This design was run with a modified .lib file in place of the original IHP SG13G2 PDK's. Gate delays, capacitances and power were changed (see the excerpt below), so these are not the results of the original IHP SG13G2. The PDK's .lef, .gds and wire RC files are unchanged.

[src/rtl/div_sequencer.sv]
// div_sequencer: Newton-Raphson mantissa divider built around one shared 2MS x 2MS multiplier.
// Build option DIV_SEQ_EXTRA_ITER_EN selects two refinement iterations instead of one.
module div_sequencer #(
  parameter int unsigned MS = 14,
  parameter int unsigned TS = 8
) (
  input  logic            clk,
  input  logic            rst,
  input  logic            in_valid,
  output logic            in_ready,
  input  logic [TS-1:0]   te1,
  input  logic [TS-1:0]   te2,
  input  logic [MS-1:0]   mant1,
  input  logic [MS-1:0]   mant2,
  input  logic [2*MS-1:0] seed_x0,
  output logic            out_valid,
  input  logic            out_ready,
  output logic [3*MS-1:0] mant_out,
  output logic [TS-1:0]   te_out,
  output logic            busy
);

`ifdef DIV_SEQ_EXTRA_ITER_EN
  localparam logic [1:0] NIter = 2'd2;
`else
  localparam logic [1:0] NIter = 2'd1;
`endif

  typedef enum logic [2:0] {StIdle, StMulDx, StMulXt, StMulQ, StDone} state_e;

  state_e          state_q, state_d;
  logic [MS-1:0]   m1_q, m1_d, m2_q, m2_d;
  logic [TS-1:0]   diff_q, diff_d, te_q, te_d;
  logic [2*MS-1:0] x_q, x_d, t_q, t_d;
  logic [1:0]      cnt_q, cnt_d;
  logic [3*MS-1:0] mant_q, mant_d;

  logic [2*MS-1:0] mul_a, mul_b;
  logic [4*MS-1:0] prod;
  logic [2*MS:0]   p_trunc, t_full;
  logic [3*MS-1:0] q;
  logic            unused_bits;

  // Operand select depends only on the current state, keeping the datapath loop-free.
  always_comb begin
    mul_a = '0;
    mul_b = '0;
    case (state_q)
      StMulDx: begin
        mul_a = {{MS{1'b0}}, m2_q};
        mul_b = x_q;
      end
      StMulXt: begin
        mul_a = x_q;
        mul_b = t_q;
      end
      StMulQ: begin
        mul_a = {{MS{1'b0}}, m1_q};
        mul_b = x_q;
      end
      default: ;
    endcase
  end

  assign prod        = {{2*MS{1'b0}}, mul_a} * {{2*MS{1'b0}}, mul_b};
  assign p_trunc     = prod[3*MS-1:MS-1];
  assign t_full      = {1'b1, {2*MS{1'b0}}} - p_trunc;
  assign q           = prod[3*MS-1:0];
  assign unused_bits = ^{prod[4*MS-1], t_full[2*MS]};

  always_comb begin
    state_d = state_q;
    m1_d    = m1_q;
    m2_d    = m2_q;
    diff_d  = diff_q;
    x_d     = x_q;
    t_d     = t_q;
    cnt_d   = cnt_q;
    mant_d  = mant_q;
    te_d    = te_q;
    case (state_q)
      StIdle: begin
        if (in_valid) begin
          m1_d    = mant1;
          m2_d    = mant2;
          diff_d  = te1 - te2;
          x_d     = seed_x0;
          cnt_d   = '0;
          state_d = StMulDx;
        end
      end
      StMulDx: begin
        t_d     = t_full[2*MS-1:0];
        state_d = StMulXt;
      end
      StMulXt: begin
        x_d     = prod[4*MS-2:2*MS-1];
        cnt_d   = cnt_q + 2'd1;
        state_d = (cnt_d < NIter) ? StMulDx : StMulQ;
      end
      StMulQ: begin
        // Quotient lies in (0.5, 2); shift up one place when it is below 1.
        if (q[3*MS-2]) begin
          mant_d = q;
          te_d   = diff_q;
        end else begin
          mant_d = {q[3*MS-2:0], 1'b0};
          te_d   = diff_q - TS'(1);
        end
        state_d = StDone;
      end
      StDone: begin
        if (out_ready) state_d = StIdle;
      end
      default: state_d = StIdle;
    endcase
  end

  always_ff @(posedge clk) begin
    if (rst) begin
      state_q <= StIdle;
      m1_q    <= '0;
      m2_q    <= '0;
      diff_q  <= '0;
      x_q     <= '0;
      t_q     <= '0;
      cnt_q   <= '0;
      mant_q  <= '0;
      te_q    <= '0;
    end else begin
      state_q <= state_d;
      m1_q    <= m1_d;
      m2_q    <= m2_d;
      diff_q  <= diff_d;
      x_q     <= x_d;
      t_q     <= t_d;
      cnt_q   <= cnt_d;
      mant_q  <= mant_d;
      te_q    <= te_d;
    end
  end

  assign in_ready  = (state_q == StIdle);
  assign busy      = (state_q != StIdle);
  assign out_valid = (state_q == StDone);
  assign mant_out  = mant_q;
  assign te_out    = te_q;

endmodule

[config.mk]
export PLATFORM = ihp-sg13g2
export DESIGN_NAME = div_sequencer
export DESIGN_NICKNAME = d
export VERILOG_FILES = /design/src/rtl/div_sequencer.sv
export SDC_FILE = /design/constraint.sdc
export NUM_CORES = 2
export LEC_CHECK = 0
export BUFFER_PORTS_ARGS = -buffer_cell sg13g2_buf_2
export CAP_MARGIN = 20
export CORE_ASPECT_RATIO = 0.7
export CORE_MARGIN = 25
export CORE_UTILIZATION = 52
export CTS_BUF_LIST = sg13g2_buf_8
export DETAILED_ROUTE_END_ITERATION = 8
export GPL_ROUTABILITY_DRIVEN = 0
export LIB_FILES = /design/modified/sg13g2_stdcell_typ_1p20V_25C.lib
export PLACE_DENSITY = 0.67
export SETUP_SLACK_MARGIN = 0.15
export SLEW_MARGIN = 20
export SYNTH_ARGS = -nofsm -noshare
export SYNTH_HDL_FRONTEND = slang
export SYNTH_SLANG_ARGS = --single-unit
[constraint.sdc]
create_clock -name clk -period 16.4 [get_ports clk]
set_clock_uncertainty 0.2 [all_clocks]
set_input_delay 0.82 -clock clk [delete_from_list [all_inputs] [get_ports clk]]
set_output_delay 0.82 -clock clk [all_outputs]
set_load 0.02 [all_outputs]
[ihp-sg13g2_excerpts/config.mk]
# Some lines of ihp-sg13g2/config.mk
# A value set with ?= is a default, which the design's own settings replace.
export DONT_USE_CELLS += \
sg13g2_lgcp_1 \
sg13g2_sighold \
sg13g2_slgcp_1 \
sg13g2_dfrbp_2
export IO_PLACER_V ?= Metal2
export IO_PLACER_H ?= Metal3
export CORE_MARGIN ?= 17.5
export PLACE_DENSITY ?= 0.65
export MIN_ROUTING_LAYER    ?= Metal2
export MAX_ROUTING_LAYER    ?= Metal5
[ihp-sg13g2_excerpts/tech.lef]
# Some lines of ihp-sg13g2/lef/sg13g2_tech.lef
LAYER Metal2
  TYPE ROUTING ;
  DIRECTION VERTICAL ;
  PITCH 0.48 ;
  WIDTH 0.20 ;
END Metal2
LAYER Metal3
  TYPE ROUTING ;
  DIRECTION HORIZONTAL ;
  PITCH 0.42 ;
  WIDTH 0.20 ;
END Metal3
LAYER Metal4
  TYPE ROUTING ;
  DIRECTION VERTICAL ;
  PITCH 0.48 ;
  WIDTH 0.20 ;
END Metal4
LAYER Metal5
  TYPE ROUTING ;
  DIRECTION HORIZONTAL ;
  PITCH 0.42 ;
  WIDTH 0.20 ;
END Metal5
# Some lines of ihp-sg13g2/lef/sg13g2_stdcell.lef
SITE CoreSite
  CLASS CORE ;
  SIZE 0.48 BY 3.78 ;
END CoreSite
[ihp-sg13g2_excerpts/setRC.tcl]
# Some lines of ihp-sg13g2/setRC.tcl
# Resistance in kohm and capacitance in pF, per um of wire. Final timing uses extracted values instead.
set_layer_rc -layer Metal2 -resistance 2.53519E-03 -capacitance 1.69121E-04
set_layer_rc -layer Metal3 -resistance 1.54329E-03 -capacitance 1.82832E-04
set_layer_rc -layer Metal4 -resistance 6.31424E-04 -capacitance 1.66454E-04
set_layer_rc -layer Metal5 -resistance 6.84051E-04 -capacitance 8.57431E-05
set_wire_rc -signal -resistance 2.07259E-03 -capacitance 1.73072E-04
set_wire_rc -clock -resistance 2.48603E-03 -capacitance 1.44812E-04
[ihp-sg13g2_excerpts/modified/cells.lib]
/* Modified .lib (not the original IHP SG13G2 values) */
/* Excerpt of the modified library that the flow read. Cells: for some kinds of gate, the type with
   the most total area after synthesis. It also covers part of the worst setup path after layout.
   Delay tables are given for some arcs of that path, cut to the rows and columns near its slews and
   loads. Where several tables fit an arc's edges, the slowest sets its delay; tables that set no
   delay on this path are left out. Further tables are examples, with their first few index points
   only. Other cells, attributes and tables are omitted. */
/* /design/modified/sg13g2_stdcell_typ_1p20V_25C.lib (modified) */
library (sg13g2_stdcell_typ_1p20V_25C) {
  delay_model : table_lookup;
  capacitive_load_unit (1,pf);
  leakage_power_unit : "1pW";
  time_unit : "1ns";
  voltage_unit : "1V";
  nom_voltage : 1.2;
  power_lut_template (POWER_7x7ds1) {
    variable_1 : input_transition_time;
    variable_2 : total_output_net_capacitance;
  }
  lu_table_template (TIMING_DELAY_7x7ds1) {
    variable_1 : input_net_transition;
    variable_2 : total_output_net_capacitance;
  }
  power_lut_template (passive_POWER_7x1ds1) {
    variable_1 : input_transition_time;
  }
  cell (sg13g2_a21oi_1) {
    area : 9.072;
    cell_leakage_power : 98.4502;
    pin (Y) {
      direction : "output";
      function : "!((A1*A2)+B1)";
      max_capacitance : 0.3;
    }
    pin (A1) {
      direction : "input";
      capacitance : 0.00331531;
    }
    pin (A2) {
      direction : "input";
      capacitance : 0.00335444;
    }
    pin (B1) {
      direction : "input";
      capacitance : 0.00316612;
    }
  }
  cell (sg13g2_a21oi_2) {
    area : 14.5152;
    pin (Y) {
      direction : "output";
      function : "!((A1*A2)+B1)";
      max_capacitance : 0.6;
      timing () {
        related_pin : "A2";
        timing_sense : negative_unate;
        timing_type : combinational;
        cell_fall (TIMING_DELAY_7x7ds1) {
          index_1 ("0.174, 0.3294, 0.6408");
          index_2 ("0.001, 0.0468");
          values ( \
            "0.087503, 0.209656", \
            "0.112403, 0.263479", \
            "0.145549, 0.347549" \
          );
        }
      }
    }
    pin (A1) {
      direction : "input";
      capacitance : 0.00639434;
    }
    pin (A2) {
      direction : "input";
      capacitance : 0.00668831;
    }
    pin (B1) {
      direction : "input";
      capacitance : 0.00620412;
    }
  }
  cell (sg13g2_and2_1) {
    area : 9.072;
    cell_leakage_power : 176.141;
    pin (X) {
      direction : "output";
      function : "(A*B)";
      max_capacitance : 0.3;
      timing () {
        related_pin : "B";
        timing_sense : positive_unate;
        timing_type : combinational;
        cell_rise (TIMING_DELAY_7x7ds1) {
          index_1 ("0.0186, 0.0966, 0.174");
          index_2 ("0.001, 0.0234, 0.039");
          values ( \
            "0.0538569, 0.106177, 0.139306", \
            "0.0773543, 0.130275, 0.163446", \
            "0.0933736, 0.147204, 0.180419" \
          );
        }
      }
    }
    pin (A) {
      direction : "input";
      capacitance : 0.0033816;
    }
    pin (B) {
      direction : "input";
      capacitance : 0.00337304;
    }
  }
  cell (sg13g2_buf_1) {
    area : 7.2576;
    cell_leakage_power : 103.698;
    pin (X) {
      direction : "output";
      function : "A";
      max_capacitance : 0.3;
      timing () {
        related_pin : "A";
        timing_sense : positive_unate;
        timing_type : combinational;
        cell_rise (TIMING_DELAY_7x7ds1) {
          index_1 ("0.0966, 0.174, 0.3294, 0.6408, 1.263");
          index_2 ("0.001, 0.0234, 0.039, 0.0648");
          values ( \
            "0.102888, 0.185043, 0.239165, 0.328216", \
            "0.128697, 0.211766, 0.265785, 0.354986", \
            "0.164806, 0.251353, 0.305271, 0.394068", \
            "0.213349, 0.30877, 0.362225, 0.45091", \
            "0.278704, 0.390813, 0.444172, 0.532148" \
          );
        }
      }
    }
    pin (A) {
      direction : "input";
      capacitance : 0.00285187;
    }
  }
  cell (sg13g2_dfrbpq_1) {
    area : 48.9888;
    cell_leakage_power : 648.355;
    pin (Q) {
      direction : "output";
      function : "IQ";
      max_capacitance : 0.3;
      timing () {
        related_pin : "CLK";
        timing_sense : non_unate;
        timing_type : rising_edge;
        cell_rise (TIMING_DELAY_7x7ds1) {
          index_1 ("0.0186, 0.0966");
          index_2 ("0.039, 0.0648, 0.108");
          values ( \
            "0.222492, 0.282863, 0.383279", \
            "0.254633, 0.314703, 0.415184" \
          );
        }
      }
    }
    pin (CLK) {
      direction : "input";
      capacitance : 0.00384986;
      internal_power () {
        rise_power (passive_POWER_7x1ds1) {
          index_1 ("0.0186, 0.0966, 0.174");
          values ( \
            "0.0149132, 0.0143917, 0.0144273" \
          );
        }
      }
    }
    pin (D) {
      direction : "input";
      capacitance : 0.00197327;
    }
    pin (RESET_B) {
      direction : "input";
      capacitance : 0.00707046;
    }
    ff (IQ,IQN) {
      clear : "RESET_B'";
      clocked_on : "CLK";
      next_state : "D";
    }
  }
  cell (sg13g2_inv_1) {
    area : 5.4432;
    cell_leakage_power : 63.6332;
    pin (Y) {
      direction : "output";
      function : "!(A)";
      max_capacitance : 0.3;
      timing () {
        related_pin : "A";
        timing_sense : negative_unate;
        timing_type : combinational;
        cell_rise (TIMING_DELAY_7x7ds1) {
          index_1 ("0.0186, 0.0966");
          index_2 ("0.001, 0.0234");
          values ( \
            "0.0158348, 0.0653706", \
            "0.0306717, 0.0980818" \
          );
        }
      }
    }
    pin (A) {
      direction : "input";
      capacitance : 0.0028101;
    }
  }
  cell (sg13g2_mux2_1) {
    area : 18.144;
    cell_leakage_power : 199.535;
    pin (X) {
      direction : "output";
      function : "(!S*A0)+(S*A1)";
      max_capacitance : 0.3;
      timing () {
        related_pin : "S";
        timing_sense : positive_unate;
        timing_type : combinational;
        when : "(!A0 * A1)";
        cell_rise (TIMING_DELAY_7x7ds1) {
          index_1 ("0.174, 0.3294, 0.6408");
          index_2 ("0.001, 0.0234");
          values ( \
            "0.103903, 0.157845", \
            "0.130199, 0.185983", \
            "0.167192, 0.227367" \
          );
        }
      }
    }
    pin (A0) {
      direction : "input";
      capacitance : 0.00319763;
    }
    pin (A1) {
      direction : "input";
      capacitance : 0.0033173;
    }
    pin (S) {
      direction : "input";
      capacitance : 0.00580786;
    }
  }
  cell (sg13g2_nand2_1) {
    area : 7.2576;
    cell_leakage_power : 138.118;
    pin (Y) {
      direction : "output";
      function : "!(A*B)";
      max_capacitance : 0.3;
      timing () {
        related_pin : "B";
        timing_sense : negative_unate;
        timing_type : combinational;
        cell_fall (TIMING_DELAY_7x7ds1) {
          index_1 ("0.0186, 0.0966");
          index_2 ("0.001, 0.0234");
          values ( \
            "0.048384, 0.176881", \
            "0.0823783, 0.227783" \
          );
        }
      }
      internal_power () {
        related_pin : "B";
        rise_power (POWER_7x7ds1) {
          index_1 ("0.0186, 0.0966");
          index_2 ("0.001, 0.0234");
          values ( \
            "0.00232096, 0.00249651", \
            "0.00213945, 0.00233454" \
          );
        }
      }
    }
    pin (A) {
      direction : "input";
      capacitance : 0.00308795;
    }
    pin (B) {
      direction : "input";
      capacitance : 0.00318659;
    }
  }
  cell (sg13g2_nor2_1) {
    area : 7.2576;
    cell_leakage_power : 95.362;
    pin (Y) {
      direction : "output";
      function : "!(A+B)";
      max_capacitance : 0.3;
      timing () {
        related_pin : "A";
        timing_sense : negative_unate;
        timing_type : combinational;
        cell_rise (TIMING_DELAY_7x7ds1) {
          index_1 ("0.0186, 0.0966");
          index_2 ("0.001, 0.0234, 0.039");
          values ( \
            "0.0520154, 0.214417, 0.325743", \
            "0.0813571, 0.25301, 0.36471" \
          );
        }
      }
    }
    pin (A) {
      direction : "input";
      capacitance : 0.00370963;
    }
    pin (B) {
      direction : "input";
      capacitance : 0.00356125;
    }
  }
  cell (sg13g2_o21ai_1) {
    area : 9.072;
    cell_leakage_power : 187.427;
    pin (Y) {
      direction : "output";
      function : "!((A1+A2)*B1)";
      max_capacitance : 0.3;
      timing () {
        related_pin : "A2";
        timing_sense : negative_unate;
        timing_type : combinational;
        cell_rise (TIMING_DELAY_7x7ds1) {
          index_1 ("0.174, 0.3294");
          index_2 ("0.0234, 0.039, 0.0648");
          values ( \
            "0.258116, 0.355461, 0.515237", \
            "0.316343, 0.419425, 0.581413" \
          );
        }
      }
    }
    pin (A1) {
      direction : "input";
      capacitance : 0.00407958;
    }
    pin (A2) {
      direction : "input";
      capacitance : 0.00404213;
    }
    pin (B1) {
      direction : "input";
      capacitance : 0.00388365;
    }
  }
  cell (sg13g2_or2_1) {
    area : 9.072;
    cell_leakage_power : 128.682;
    pin (X) {
      direction : "output";
      function : "(A+B)";
      max_capacitance : 0.3;
      timing () {
        related_pin : "A";
        timing_sense : positive_unate;
        timing_type : combinational;
        cell_rise (TIMING_DELAY_7x7ds1) {
          index_1 ("0.0186, 0.0966");
          index_2 ("0.001, 0.0234");
          values ( \
            "0.0434024, 0.0942026", \
            "0.0720184, 0.123222" \
          );
        }
      }
    }
    pin (A) {
      direction : "input";
      capacitance : 0.00298719;
    }
    pin (B) {
      direction : "input";
      capacitance : 0.00277952;
    }
  }
  cell (sg13g2_tiehi) {
    area : 7.2576;
    cell_leakage_power : 70.8406;
    pin (L_HI) {
      direction : "output";
      function : "1";
    }
  }
  cell (sg13g2_xnor2_1) {
    area : 14.5152;
    cell_leakage_power : 165.552;
    pin (Y) {
      direction : "output";
      function : "!(A^B)";
      max_capacitance : 0.3;
      internal_power () {
        related_pin : "B";
        rise_power (POWER_7x7ds1) {
          index_1 ("0.0186, 0.0966");
          index_2 ("0.001, 0.0234");
          values ( \
            "0.00715919, 0.00712944", \
            "0.00685572, 0.00699761" \
          );
        }
      }
    }
    pin (A) {
      direction : "input";
      capacitance : 0.00522826;
    }
    pin (B) {
      direction : "input";
      capacitance : 0.00473213;
    }
  }
  cell (sg13g2_xor2_1) {
    area : 14.5152;
    pin (X) {
      direction : "output";
      function : "(A^B)";
      max_capacitance : 0.3;
      timing () {
        related_pin : "A";
        timing_sense : positive_unate;
        timing_type : combinational;
        when : "!B";
        cell_rise (TIMING_DELAY_7x7ds1) {
          index_1 ("0.174, 0.3294");
          index_2 ("0.039, 0.0648");
          values ( \
            "0.278151, 0.394577", \
            "0.306045, 0.422327" \
          );
        }
      }
    }
    pin (A) {
      direction : "input";
      capacitance : 0.0053431;
    }
    pin (B) {
      direction : "input";
      capacitance : 0.00477612;
    }
  }
}
The following results are with the modified .lib, not the original.
**The excerpt's cells in the synthesized netlist**

Cells by type:

| cell | count | area (µm²) |
|---|---|---|
| xnor2_1 | 1,017 | 14,762.0 |
| nand2_1 | 1,001 | 7,264.9 |
| dfrbpq_1 | 147 | 7,201.4 |
| a21oi_1 | 654 | 5,933.1 |
| nor2_1 | 774 | 5,617.4 |
| o21ai_1 | 588 | 5,334.3 |
| xor2_1 | 324 | 4,702.9 |
| buf_1 | 539 | 3,911.8 |
| mux2_1 | 87 | 1,578.5 |
| and2_1 | 155 | 1,406.2 |
| or2_1 | 145 | 1,315.4 |
| inv_1 | 131 | 713.1 |
| a21oi_2 | 7 | 101.6 |
| tiehi | 1 | 7.3 |
| other types (25) | 2,246 | 26,219.5 |
| all cells | 7,816 | 86,069.3 |

**Worst setup path after layout, arc by arc**

Loads are pin plus wire capacitance. Wire resistance can move a delay away from a plain table lookup.

- Kind: register to register
- Clock arrival at the launching flip-flop: 0.4241 ns

Arcs:

| cell | pins | edges | input wire delay (ns) | slew at the input (ns) | load (pF) | cell delay (ns) | output arrival (ns) |
|---|---|---|---|---|---|---|---|
| dfrbpq_1 | CLK to Q | rise to rise | 0.0000 | 0.0347 | 0.0453 | 0.2434 | 0.6675 |
| buf_1 | A to X | rise to rise | 0.0007 | 0.1581 | 0.0401 | 0.2636 | 0.9318 |
| buf_1 | A to X | rise to rise | 0.0001 | 0.2092 | 0.0289 | 0.2396 | 1.1716 |
| buf_1 | A to X | rise to rise | 0.0003 | 0.1544 | 0.0252 | 0.2112 | 1.3830 |
| buf_1 | A to X | rise to rise | 0.0002 | 0.1357 | 0.0306 | 0.2233 | 1.6065 |
| buf_1 | A to X | rise to rise | 0.0005 | 0.1622 | 0.0368 | 0.2537 | 1.8606 |
| buf_1 | A to X | rise to rise | 0.0007 | 0.1931 | 0.0530 | 0.3179 | 2.1792 |
| buf_1 | A to X | rise to rise | 0.0022 | 0.2738 | 0.0390 | 0.2909 | 2.4724 |
| nand3b_1 | C to Y | rise to fall | 0.0002 | 0.2042 | 0.0357 | 0.4656 | 2.9382 |
| o21ai_1 | B1 to Y | fall to rise | 0.0000 | 0.4536 | 0.0428 | 0.3337 | 3.2719 |
| buf_1 | A to X | rise to rise | 0.0008 | 0.4215 | 0.0369 | 0.3148 | 3.5874 |
| buf_1 | A to X | rise to rise | 0.0006 | 0.1953 | 0.0560 | 0.3288 | 3.9168 |
| [... 14 more ...] | -- | -- | -- | -- | -- | -- | -- |
| and2_1 | B to X | rise to rise | 0.0001 | 0.0705 | 0.0199 | 0.1139 | 6.8658 |
| nand3b_1 | B to Y | rise to fall | 0.0001 | 0.0708 | 0.0129 | 0.2044 | 7.0704 |
| o21ai_1 | A2 to Y | fall to rise | 0.0001 | 0.1850 | 0.0394 | 0.3619 | 7.4324 |
| a21oi_2 | A2 to Y | rise to fall | 0.0014 | 0.3789 | 0.0108 | 0.1518 | 7.5856 |
| o21ai_1 | A1 to Y | fall to rise | 0.0001 | 0.1088 | 0.0167 | 0.1905 | 7.7762 |
| xor2_1 | A to X | rise to rise | 0.0003 | 0.1774 | 0.0624 | 0.3826 | 8.1591 |
| buf_1 | A to X | rise to rise | 0.0028 | 0.4144 | 0.0404 | 0.3251 | 8.4870 |
| buf_1 | A to X | rise to rise | 0.0010 | 0.2120 | 0.0517 | 0.3187 | 8.8067 |
| buf_1 | A to X | rise to rise | 0.0008 | 0.2670 | 0.0570 | 0.3513 | 9.1588 |
| mux2_1 | S to X | rise to rise | 0.0002 | 0.2936 | 0.0052 | 0.1345 | 9.2935 |
| nand2_1 | B to Y | rise to fall | 0.0001 | 0.0427 | 0.0054 | 0.0853 | 9.3789 |
| a21oi_1 | A2 to Y | fall to rise | 0.0001 | 0.0879 | 0.0039 | 0.0984 | 9.4773 |

- Arrival: 9.4774 ns
- Required time: 16.5097 ns
- Path slack: 7.0323 ns

The following results are with the modified .lib, not the original.
==> results.md <==
- Status: complete, but fails checks
- Failing checks: max-fanout violations
- Fillers: 10,200
- Tmin final: 9.368 ns
- Root Buffer: buf_8
- Synth cell count leaders: xnor2_1, nand2_1, nor2_1
- Non-filler cells in the finished layout: 7,657
- FF-to-FF path depth: 37
- Final Hold Vio Count: 0
- Drt pass-1 iters: 5
- Starting Density: 52.67%
- Residual DRC: 0
- Total global routing overflow: 0
- Final Max Tran Viols: 0
- Die area: 209,400 sq um
- Core area: 163,400 sq um
- Die Ht: 390.4 microns
- Worst hold path class: reg2reg
- Post-placement cell count: 7,595
- Synth Register Bits: 147
- CP peak stage delay: 0.48 ns
- Period utilization: 57.12%
- Area delta synth->final: -3.465%
- DP HPWL: 214,600 microns
- Io pins: 129
- Avg Vias per Cell: 6.929
- Nets: 7,722
- Max-fanout violation count: 1
- Crit Path Max Fanout: 8
- Worst VDD drop: 0.0007351 V
- Bufs on Longest Clock Path: 3
- First DRT Iteration DRCs: 3,988
- Diode count: 0
- CTS tree: built
- Number of port buffers: 128
- Detail Route Antenna Nets: 0
- # Taps: 0
- Post-Route WL: 250,800 microns
- Slew margin rel.: 53.37%
- Reg2reg end: mant_out[13]
- Post-CTS Setup Bufs: 0
- RSZ-0062 raised after global routing: false
- Most used DFF post-synth: dfrbpq_1
- Seq/Total Area, Yosys: 8.367%
- Cell area after synthesis: 86,080 sq um
- Worst Max-Slew Pin Slew: 1.169 ns
- Hold Path Sink: mant_out[10]
- Critical path startpoint category: register
- Worst setup margin: 7.032 ns
- DP Worst Slack: 7.329 ns
- Area fraction of the dominant cell type after synthesis: 17.15%
- Worst hold start: mant_out[10]
- First-pass GRT wire length: 362,000 microns
- Syn Area/Cell: 11.01 sq um
- Reg2reg start: state_q[0]
- Syn Inst Count: 7,816
- Max H-tree Level: 5
- CP bufs+invs: 12
- Post-CTS Hold Buffers: 0
- Dominant cell by count in the synthesized netlist: xnor2_1
- Cell Pwr Density: 18.15 nW/um^2
- Largest cells by area after synthesis: xnor2_1, nand2_1, dfrbpq_1
- Hold depth: 2
- Share of layout cells above drive strength 1: 3.304%
- Cell leakage power: 6301 nW
- Number of buffers created by CTS: 49
- Clock Latency Late Sink: 0.43 ns
- FMAX: 106.8 MHz
- Setup violators final: 0
- FP Rows: 89
- Clk slew on worst S/H paths: 0.03 ns
- Worst Setup End Kind: register
- Gr usage total: 14.79%
- Crit path launch: state_q[0]
- Data required time of the worst path: 16.51 ns
- DR WL/cell: 32.75 microns
- Crit-path most repeated cell: buf_1
- Critical path class: reg2reg
- CP top delay family: buffers and inverters
- Largest net degree at the start of global routing: 17
- Reg2Reg Setup Slack: 7.03 ns
- Clock sink total: 147
- Number of global-route vias before repair: 50,840
- Slowest stage cell on the critical path: a21oi_1
- Cts repair resizes: 0
- Via Count: 53,060
- Yosys cell types: 39
- Initial antenna violation count: 0
- Yosys warnings: 1
- Die width: 536.3 microns
- WP data arrival: 9.48 ns
- Number of max-cap violations: 0
- Synth area leader: xnor2_1
- Setup_tns: 0 ns
-- layer usage --
| metal | global-route usage, % | vias up | wire length, microns |
|---|---|---|---|
| Metal3 | 28.85 | 2702 | 130900 |
| Metal5 | 2.496 | - | 12730 |
| Metal1 | - | 25760 | - |
| Metal2 | 26.37 | 24220 | 90390 |
| Metal4 | 0.8388 | 386 | 16750 |
-- cells in the final DEF, fill, tap and decap left out --
cell      synthesis  layout
xnor2_1        1017    1017
nand2_1        1001    1001
nor2_1          774     774
a21oi_1         654     654
o21ai_1         588     588
buf_1           539     470
xor2_1          324     324
a21o_1          249     249
nor3_1          246     246
nand3_1         241     241
a22oi_1         202     202
and2_1          155     155
a221oi_1        147     147
dfrbpq_1        147     147
tiehi             1     147
or2_1           145     145
inv_1           131     144
nand4_1         132     132
buf_2           234     128
nand2b_1        121     121
nor2b_1          98      98
mux2_1           87      87
or3_1            87      87
nand3b_1         78      78
and3_1           61      61
buf_8            75      49
nor4_1           41      41
and4_1           38      38
nor3_2           30      30
nand2_2          14      14
nor2_2           13      13
or4_1            10      10
nor2b_2           7       7
a21oi_2           7       7
and3_2            3       3
nor4_2            1       1
nand2b_2          1       1
-- worst min-delay path: cells and delay by family (launching register included) --
kind             cells  cell delay [ns]
flip-flops           1             0.15
AO/OA/AOI/OAI        1             0.05
AND/OR/NAND/NOR      1             0.05
-- worst max path at each step --
stage | to | cells past startpoint
after floorplan | t_q[26] | 46
after global placement | mant_out[13] | 35
after detailed placement | mant_out[13] | 35
after CTS | mant_out[13] | 35
after global routing | mant_out[13] | 35
final | mant_out[13] | 37
-- cell type report --
class | instances | area, sq um | share of cell area, %
Multi-Input combinational cell | 6572 | 68310 | 82.21
Timing Repair Buffer | 598 | 4572 | 5.503
Clock inverter | 13 | 70.76 | 0.08516
Clock buffer | 49 | 1156 | 1.391
Sequential cell | 147 | 7201 | 8.666
Inverter | 131 | 713.1 | 0.8581
Tie cell | 147 | 1067 | 1.284
-- through the flow --
step	util [%]	total power, W	hold WS [ns]	instance area, sq um
finish	50.85	0.001508	0.08335	83090
global route	50.85	0.001541	0.1071	83090
CTS	50.85	0.001488	0.08564	83090
detailed placement	50.10	0.001077	0.07764	81870
global placement	50.10	0.001073	0.07248	81870
floorplan	-	0.001014	0.05257	87140
-- sequential cells by signal (all words and copies together) (netlist names) --
| register | flops |
|---|---|
| cnt_q | 2 |
| diff_q | 8 |
| m1_q | 14 |
| m2_q | 14 |
| mant_out | 42 |
| state_q | 3 |
| t_q | 28 |
| te_out | 8 |
| x_q | 28 |
-- report_power, final --
part	switching, W	total (W)	internal (W)
registers	0.0000267	0.000722	0.000695
logic	0.000250	0.000362	0.000111
clock network	0.000149	0.000424	0.000270
-- cell families (layout without fill, tap and decap cells) --
kind of cell / after synthesis / after routing / share of synthesized area [%]
xor+xnor: 1341 / 1341 / 22.62
flops: 147 / 147 / 8.367
mux: 87 / 87 / 1.834
other cells: 1 / 147 / 0.008432
compound gates: 1847 / 1847 / 21.91
simple gates: 3297 / 3297 / 33.00
buf+inv: 1096 / 791 / 12.26
(Power assumes the default switching activity.)
